File: src/rtl/fp_subtractor_seq.sv
// Multi-cycle IEEE-754 single-precision subtractor (SUBF).
// Align/add in fixed steps, then iterative one-bit-per-clock normalization.
module fp_subtractor_seq #(
    parameter logic [5:0] SUBF     = 6'b011000,
    parameter int         MAX_NORM = 24
) (
    input  logic        clk,
    input  logic        reset_n,
    input  logic        start,
    input  logic [5:0]  opcode_d1,
    input  logic [31:0] number1,
    input  logic [31:0] number2,
    output logic [31:0] result,
    output logic        busy,
    output logic        done,
    output logic        overflow,
    output logic        underflow
);

    localparam logic [4:0] NORM_LIM = 5'(MAX_NORM);

    typedef enum logic [2:0] {
        S_IDLE,
        S_ALIGN,
        S_ADD,
        S_NORM,
        S_PACK,
        S_DONE
    } state_t;

    state_t state_q, state_d;

    logic               s1_q, s2_q;
    logic signed [9:0]  e1_q, e2_q;
    logic [23:0]        m1_q, m2_q;
    logic               w_sign_q;
    logic signed [9:0]  w_exp_q;
    logic [24:0]        w_mant_q;
    logic [4:0]         norm_cnt_q;

    logic launch;
    logic norm_exit;
    assign launch = start && (opcode_d1 == SUBF);
    assign norm_exit = (w_mant_q == 25'h0) || w_mant_q[24] ||
                       w_mant_q[23] || (norm_cnt_q == NORM_LIM);

    // Magnitude ordering and alignment of the smaller operand
    logic               swap;
    logic               big_s, sml_s;
    logic signed [9:0]  big_e, sml_e, diff;
    logic [23:0]        big_m, sml_m, sml_sh;

    always_comb begin
        swap   = {e2_q[7:0], m2_q} > {e1_q[7:0], m1_q};
        big_s  = swap ? s2_q : s1_q;
        sml_s  = swap ? s1_q : s2_q;
        big_e  = swap ? e2_q : e1_q;
        sml_e  = swap ? e1_q : e2_q;
        big_m  = swap ? m2_q : m1_q;
        sml_m  = swap ? m1_q : m2_q;
        diff   = big_e - sml_e;
        sml_sh = (diff >= 10'sd25) ? 24'h0 : (sml_m >> diff[4:0]);
    end

    always_ff @(posedge clk or negedge reset_n) begin
        if (!reset_n) state_q <= S_IDLE;
        else          state_q <= state_d;
    end

    always_comb begin
        state_d = state_q;
        unique case (state_q)
            S_IDLE:  if (launch) state_d = S_ALIGN;
            S_ALIGN: state_d = S_ADD;
            S_ADD:   state_d = S_NORM;
            S_NORM:  if (norm_exit) state_d = S_PACK;
            S_PACK:  state_d = S_DONE;
            S_DONE:  state_d = S_IDLE;
            default: state_d = S_IDLE;
        endcase
    end

    assign busy = (state_q != S_IDLE);
    assign done = (state_q == S_DONE);

    always_ff @(posedge clk or negedge reset_n) begin
        if (!reset_n) begin
            s1_q       <= 1'b0;
            s2_q       <= 1'b0;
            e1_q       <= '0;
            e2_q       <= '0;
            m1_q       <= '0;
            m2_q       <= '0;
            w_sign_q   <= 1'b0;
            w_exp_q    <= '0;
            w_mant_q   <= '0;
            norm_cnt_q <= '0;
            result     <= '0;
            overflow   <= 1'b0;
            underflow  <= 1'b0;
        end else begin
            unique case (state_q)
                S_IDLE: begin
                    if (launch) begin
                        s1_q       <= number1[31];
                        s2_q       <= ~number2[31];
                        e1_q       <= {2'b00, number1[30:23]};
                        e2_q       <= {2'b00, number2[30:23]};
                        m1_q       <= (number1[30:23] == 8'h0) ? 24'h0
                                      : {1'b1, number1[22:0]};
                        m2_q       <= (number2[30:23] == 8'h0) ? 24'h0
                                      : {1'b1, number2[22:0]};
                        norm_cnt_q <= '0;
                        overflow   <= 1'b0;
                        underflow  <= 1'b0;
                    end
                end
                S_ALIGN: begin
                    s1_q    <= big_s;
                    s2_q    <= sml_s;
                    m1_q    <= big_m;
                    m2_q    <= sml_sh;
                    w_exp_q <= big_e;
                end
                S_ADD: begin
                    w_sign_q <= s1_q;
                    if (s1_q == s2_q)
                        w_mant_q <= {1'b0, m1_q} + {1'b0, m2_q};
                    else
                        w_mant_q <= {1'b0, m1_q} - {1'b0, m2_q};
                end
                S_NORM: begin
                    if (w_mant_q == 25'h0) begin
                        w_sign_q <= 1'b0;
                        w_exp_q  <= '0;
                    end else if (w_mant_q[24]) begin
                        w_mant_q <= w_mant_q >> 1;
                        w_exp_q  <= w_exp_q + 10'sd1;
                    end else if (!w_mant_q[23] && norm_cnt_q != NORM_LIM) begin
                        w_mant_q   <= w_mant_q << 1;
                        w_exp_q    <= w_exp_q - 10'sd1;
                        norm_cnt_q <= norm_cnt_q + 5'd1;
                    end
                end
                S_PACK: begin
                    if (w_exp_q >= 10'sd255) begin
                        result   <= {w_sign_q, 8'hFF, 23'h0};
                        overflow <= 1'b1;
                    end else if (w_exp_q <= 10'sd0 && w_mant_q != 25'h0) begin
                        result    <= 32'h0;
                        underflow <= 1'b1;
                    end else begin
                        result <= {w_sign_q, w_exp_q[7:0], w_mant_q[22:0]};
                    end
                end
                S_DONE: begin
                end
                default: begin
                end
            endcase
        end
    end

endmodule
File: config.mk
export PLATFORM = ihp-sg13g2
export DESIGN_NAME = fp_subtractor_seq
export DESIGN_NICKNAME = d
export VERILOG_FILES = /design/src/rtl/fp_subtractor_seq.sv
export SDC_FILE = /design/constraint.sdc
export NUM_CORES = 1
export LEC_CHECK = 0
export ABC_AREA = 0
export BUFFER_PORTS_ARGS = -buffer_cell sg13g2_buf_2
export CAP_MARGIN = 20
export CORE_ASPECT_RATIO = 1.1
export CORE_MARGIN = 25
export CORE_UTILIZATION = 57
export DETAILED_ROUTE_END_ITERATION = 8
export PLACE_DENSITY_LB_ADDON = 0.12
export RECOVER_POWER = 25
export SKIP_CTS_REPAIR_TIMING = 1
export SLEW_MARGIN = 20
export SYNTH_ARGS = -nofsm -noshare
export SYNTH_HDL_FRONTEND = slang
export SYNTH_SLANG_ARGS = --single-unit
File: constraint.sdc
create_clock -name clk -period 2.61 [get_ports clk]
set_input_delay 0.522 -clock clk [delete_from_list [all_inputs] [get_ports clk]]
set_output_delay 0.522 -clock clk [all_outputs]
set_load 0.02 [all_outputs]
# ---- Word-level counts from Yosys, hierarchy flattened
# Cells that the tools add are included.
dict set report classes {
  n_addsub 6
  magnitude_cmp 4
  n_eq_ne 21
  shift 1
  mux 44
  bitwise_logic 1
  n_reduce_logical 29
}
# op count
set op_table {}
lappend op_table {{2-to-1 mux 24 bit} 7}
lappend op_table {{2-to-1 mux 25 bit} 4}
lappend op_table {{case mux 24 bit (2 select lines)} 2}
lappend op_table {{2-to-1 mux 32 bit} 2}
lappend op_table {{case mux 25 bit (2 select lines)} 1}
lappend op_table {{> comparator 32 bit} 1}
lappend op_table {{2-to-1 mux 10 bit} 3}
lappend op_table {{adder 24 x 24 -> 25 bit} 1}
lappend op_table {{logical NOT 25 bit} 1}
lappend op_table {{nonzero test 25 bit} 1}
lappend op_table {{subtractor 24 x 24 -> 25 bit} 1}
lappend op_table {{right shift 24 x 5 -> 24 bit} 1}
lappend op_table {{2-to-1 mux 5 bit} 4}
lappend op_table {{!= test 2 bit, second input constant} 10}
lappend op_table {{case mux 10 bit (2 select lines)} 1}
lappend op_table {{logical NOT 8 bit} 2}
lappend op_table {{2-to-1 mux 8 bit} 2}
lappend op_table {{case mux 3 bit (5 select lines)} 1}
lappend op_table {{AND reduction 2 bit} 6}
lappend op_table {{adder 10 x 2 -> 10 bit, second input constant} 1}
lappend op_table {{>= comparator 10 x 9 -> 1 bit, second input constant} 1}
lappend op_table {{<= comparator 10 x 1 -> 1 bit, second input constant} 1}
lappend op_table {{case mux 1 bit (2 select lines)} 5}
lappend op_table {{case mux 5 bit (2 select lines)} 1}
lappend op_table {{25 further kinds} 46}
dict set report totals {
  reg_bits 144
  input_bits 73
  output_inout_bits 36
  word_cells 121
}

# ---- Depth between registers and ports, before layout
dict set report logic_depth {
  ltp_word 6
  mapped_depth 21
  depth_no_buf 14
}

# ---- Worst setup path before layout
# OpenSTA, ideal clock, no wires.
dict set report synth_path {
  path_kind {reg-to-reg}
  startpoint {register m1_q[8]}
  endpoint {register m2_q[6]}
  setup_time_ns 0.128
  arrival_ns 2.388
  required_ns 2.482
  slack_ns 0.094
  path_stages_with_launch 19
  path_buffers 4
  synth_period_minus_slack_ns 2.516
  path_cell_list {dfrbpq_1 buf_8 nor2b_1 a221oi_1 a221oi_1 nand2_1 a221oi_1 nor2b_2 or4_2 buf_8 a221oi_1 xor2_1 buf_8 buf_16 mux2_2 mux2_2 o21ai_1 nand3_1 a22oi_1}
}
dict set report synth_between {
  elab_chain_cells 6
  word_cells_on_any_way 9
  classes_between {1 x add/sub; 2 x order compare; 1 x shift; 5 x mux}
}
# item line
set synth_rtl {}
lappend synth_rtl {{start: declaration} 35} ;# logic [23:0] m1_q, m2_q;
lappend synth_rtl {{start signal: assignment} 109} ;# m1_q <= (number1[30:23] == 8'h0) ? 24'h0
lappend synth_rtl {{start signal: assignment} 121} ;# m1_q <= big_m;
lappend synth_rtl {{> comparator 32 bit} 54} ;# swap = {e2_q[7:0], m2_q} > {e1_q[7:0], m1_q};
lappend synth_rtl {{2-to-1 mux 8 bit (on tied branches)} {57, 58}}
lappend synth_rtl {{subtractor 8 x 8 -> 9 bit} 61} ;# diff = big_e - sml_e;
lappend synth_rtl {{>= comparator 9 x 6 -> 1 bit / right shift 24 x 5 -> 24 bit (equally long branches)} 62} ;# sml_sh = (diff >= 10'sd25) ? 24'h0 : (sml_m >> diff[4:0]);
lappend synth_rtl {{2-to-1 mux 24 bit *} 62}
lappend synth_rtl {{case mux 24 bit (2 select lines) *} 102} ;# unique case (state_q)
lappend synth_rtl {{end signal: assignment} 111} ;# m2_q <= (number2[30:23] == 8'h0) ? 24'h0
lappend synth_rtl {{end signal: assignment} 122} ;# m2_q <= sml_sh;
lappend synth_rtl {{end: declaration} 35}
# Mark *: on every way between the ends. The rest lies on a longest branch, timed or not.
# A chain may end at the register's enable or synchronous reset.

# ---- Worst setup path after layout
dict set report layout_path {
  startpoint {register m2_q[23]}
  endpoint {register m2_q[4]}
}
dict set report layout_between {
  elab_chain_cells 6
  word_cells_on_any_way 9
  classes_between {1 x add/sub; 2 x order compare; 1 x shift; 5 x mux}
}
# item line
set layout_rtl {}
lappend layout_rtl {{> comparator 32 bit} 54}
lappend layout_rtl {{2-to-1 mux 8 bit (on tied branches)} {57, 58}}
lappend layout_rtl {{subtractor 8 x 8 -> 9 bit} 61}
lappend layout_rtl {{>= comparator 9 x 6 -> 1 bit / right shift 24 x 5 -> 24 bit (equally long branches)} 62}
lappend layout_rtl {{2-to-1 mux 24 bit *} 62}
lappend layout_rtl {{case mux 24 bit (2 select lines) *} 102}
# Marked as above.

==> impl_results.md <==
* DRC viols at 0
* Tap Cells at 0
* Critical Path AT at 3030 ps
* Clock buffer count from CTS at 49
* Row cnt at 56
* Mapped Area at 24000 um^2
* RSZ-0062 raised after global routing: true
* CTS tree: built
* Clk slew on worst S/H paths at 30 ps
* Worst hold path type: flop to flop
* Routed vias at 14400
* Die Y-Extent at 265 um
* Ys Warns at 1
* Syn Area/Cell at 13.4 um^2
* Max-slew violations at 0
* Final setup vio count at 24
* Crit path buf inv count at 5
* CP Capture Type: flop
* Slew headroom at 0.824
* Max-Cap Viols at 0
* DR WL/cell at 28.4 um
* # diodes at 0
* CP required at 2860 ps
* CTS Sinks at 144
* HPWL Detailed at 49500 um
* Tmin final at 2780 ps
* Ranking of synthesized cells by area: dfrbpq_1, mux2_1, o21ai_1
* Final global-route overflow total at 0
* P&R area growth vs syn at 19.9%
* Pin count of the biggest net entering global routing at 17
* Filler cells at 2084
* Largest area contributor in the netlist: dfrbpq_1
* Vias in the first global route at 13600
* Violated checks: fanout limit, setup timing
* Max Fclk at 0.359 GHz
* Setup crit start kind: flop
* First-pass GRT wire length at 92700 um
* Number of port buffers at 108
* Status: finished, violations left
* Most frequent cell after synthesis: nor2_1
* Share of the synthesized area in the top cell type at 0.294
* Number of synthesized register bits at 144
* CP max-delay cell: or4_2
* Register area share after synthesis at 0.294
* Number of library cell types mapped by synthesis at 40
* Vias/cell at 6.58
* Final non-filler cell total at 2194
* Main synth FF type: dfrbpq_1
* Post-detailed-routing wire length at 62400 um
* Critical path, cell by cell: xor2_1, nor4_2, buf_1, o21ai_1, nor2_2, o21ai_1, buf_2, o21ai_1, or4_2, a221oi_1, xor2_1, buf_8, buf_2, mux2_2, buf_1, mux4_1, and3_1, a221oi_1
* GRT Total Usage at 0.121
* Max Buffers Root-to-Sink at 3
* Final period util at 1.07
* Layout cell share with drive strength beyond 1 at 0.169
* Most common cell type on the critical path: o21ai_1
* Synth cell count leaders: nor2_1, o21ai_1, buf_1
* Clk Tree Root Cell: buf_8
* Post-Syn Nets at 1867
* Die X at 246 um
* CP max FO at 8
* Post-route ant nets at 0
* Starting Density at 0.582
* Ports at 109
* Worst-Skew Late Latency at 390 ps
* Hold Vio Cnt, Final at 0
* Final #Nets at 2253
* DP Cell Count at 2058
* CP max stage delay at 290 ps
* DR pass1 iterations at 5
* Initial antenna violation count at 0
* Die footprint at 65200 um^2
* Worst-Margin Slew at 441 ps
* CP delay by family, top: compound AO/OA/AOI/OAI gates
* Max-fanout violation count at 1
* Skew final at 30.6 ps
* H-tree depth at 5
* Cell Area, Placed at 26000 um^2
* WS Path Type: flop to flop
* RePlAce Congestion at 0.548
* Cells after Synth at 1794
* Final worst slack at -172 ps
* 1st-iter DRT viols at 1038
* Core area at 41300 um^2
* Post-route cell area at 28800 um^2
## path summary, 6_finish.rpt
kind	startpoint	endpoint	slack [ps]	cells past startpoint
max	m2_q[23]	m2_q[4]	-170	18
min	result[26]	result[26]	280	2
max reg2reg	m2_q[23]	m2_q[4]	-170	18
min reg2reg	result[26]	result[26]	280	2
max in group asynchronous	reset_n	result[17]	1160	5
min in group asynchronous	reset_n	m2_q[5]	520	1
## cell families (layout without fill, tap and decap cells)
group	Yosys count	in the layout	synth area share
compound gates	449	449	0.193
xor+xnor	96	96	0.0580
buf+inv	337	737	0.121
flops	144	144	0.294
mux	111	111	0.0886
simple gates	657	657	0.246
## layout make-up
type | instances | area, um^2 | area share
Timing Repair Buffer | 587 | 5250 | 0.182
Clock inverter | 16 | 87.1 | 0.00303
Clock buffer | 49 | 1500 | 0.0522
Inverter | 85 | 470 | 0.0163
Sequential cell | 144 | 7080 | 0.246
Multi-Input combinational cell | 1313 | 14400 | 0.500
## registers in the layout (all words and copies together) (netlist names)
signal / count
w_sign_q: 1
w_mant_q: 25
e1_q: 8
m2_q: 24
w_exp_q: 10
s1_q: 1
m1_q: 24
state_q: 3
result: 32
overflow: 1
norm_cnt_q: 5
s2_q: 1
underflow: 1
e2_q: 8
## per-stage QoR
| step | TNS, ps | setup slack, ps | util | hold slack (ps) |
|---|---|---|---|---|
| 2_1_floorplan | 0 | 94.1 | - | 272 |
| 4_1_cts | -1520 | -119 | 0.669 | 283 |
| 3_3_place_gp | -449 | -100 | 0.630 | 270 |
| 6_report | -2150 | -172 | 0.698 | 280 |
| 5_1_grt | -5320 | -232 | 0.698 | 225 |
| 3_5_place_dp | -1010 | -87.5 | 0.630 | 275 |
## layout by cell type, fill, tap and decap left out, drive strengths merged
master    n
buf     636
nor2    176
o21ai   169
dfrbpq  144
nand2   125
a21oi   118
mux2    106
inv     101
a22oi    84
xnor2    62
a221oi   53
nand3    50
nor3     50
nand2b   39
nor2b    38
nor4     38
and2     34
xor2     34
a21o     25
nand4    24
or2      24
or4      19
and3     13
or3      12
and4      8
nand3b    7
mux4      5
## worst reg2reg max path, stage delays in order, from the launching register on
cell      delay, ps
dfrbpq_1        200
xor2_1          170
nor4_2           70
buf_1            70
o21ai_1         110
nor2_2          120
o21ai_1          60
buf_2           110
o21ai_1         140
or4_2           290
a221oi_1        240
xor2_1          230
buf_8           140
buf_2            90
mux2_2          180
buf_1            90
mux4_1          190
and3_1           80
a221oi_1         80
## metal layers
| layer | up-vias | global-route usage | routed length, um |
|---|---|---|---|
| Metal1 | 7112 | - | - |
| Metal3 | 621 | 0.196 | 28000 |
| Metal5 | - | 0 | 58 |
| Metal4 | 9 | 0.00575 | 4180 |
| Metal2 | 6696 | 0.291 | 30100 |
Power is left out: the tool's default activity adds up to more than one toggle a clock period on the data nets, which glitch-free logic cannot reach.
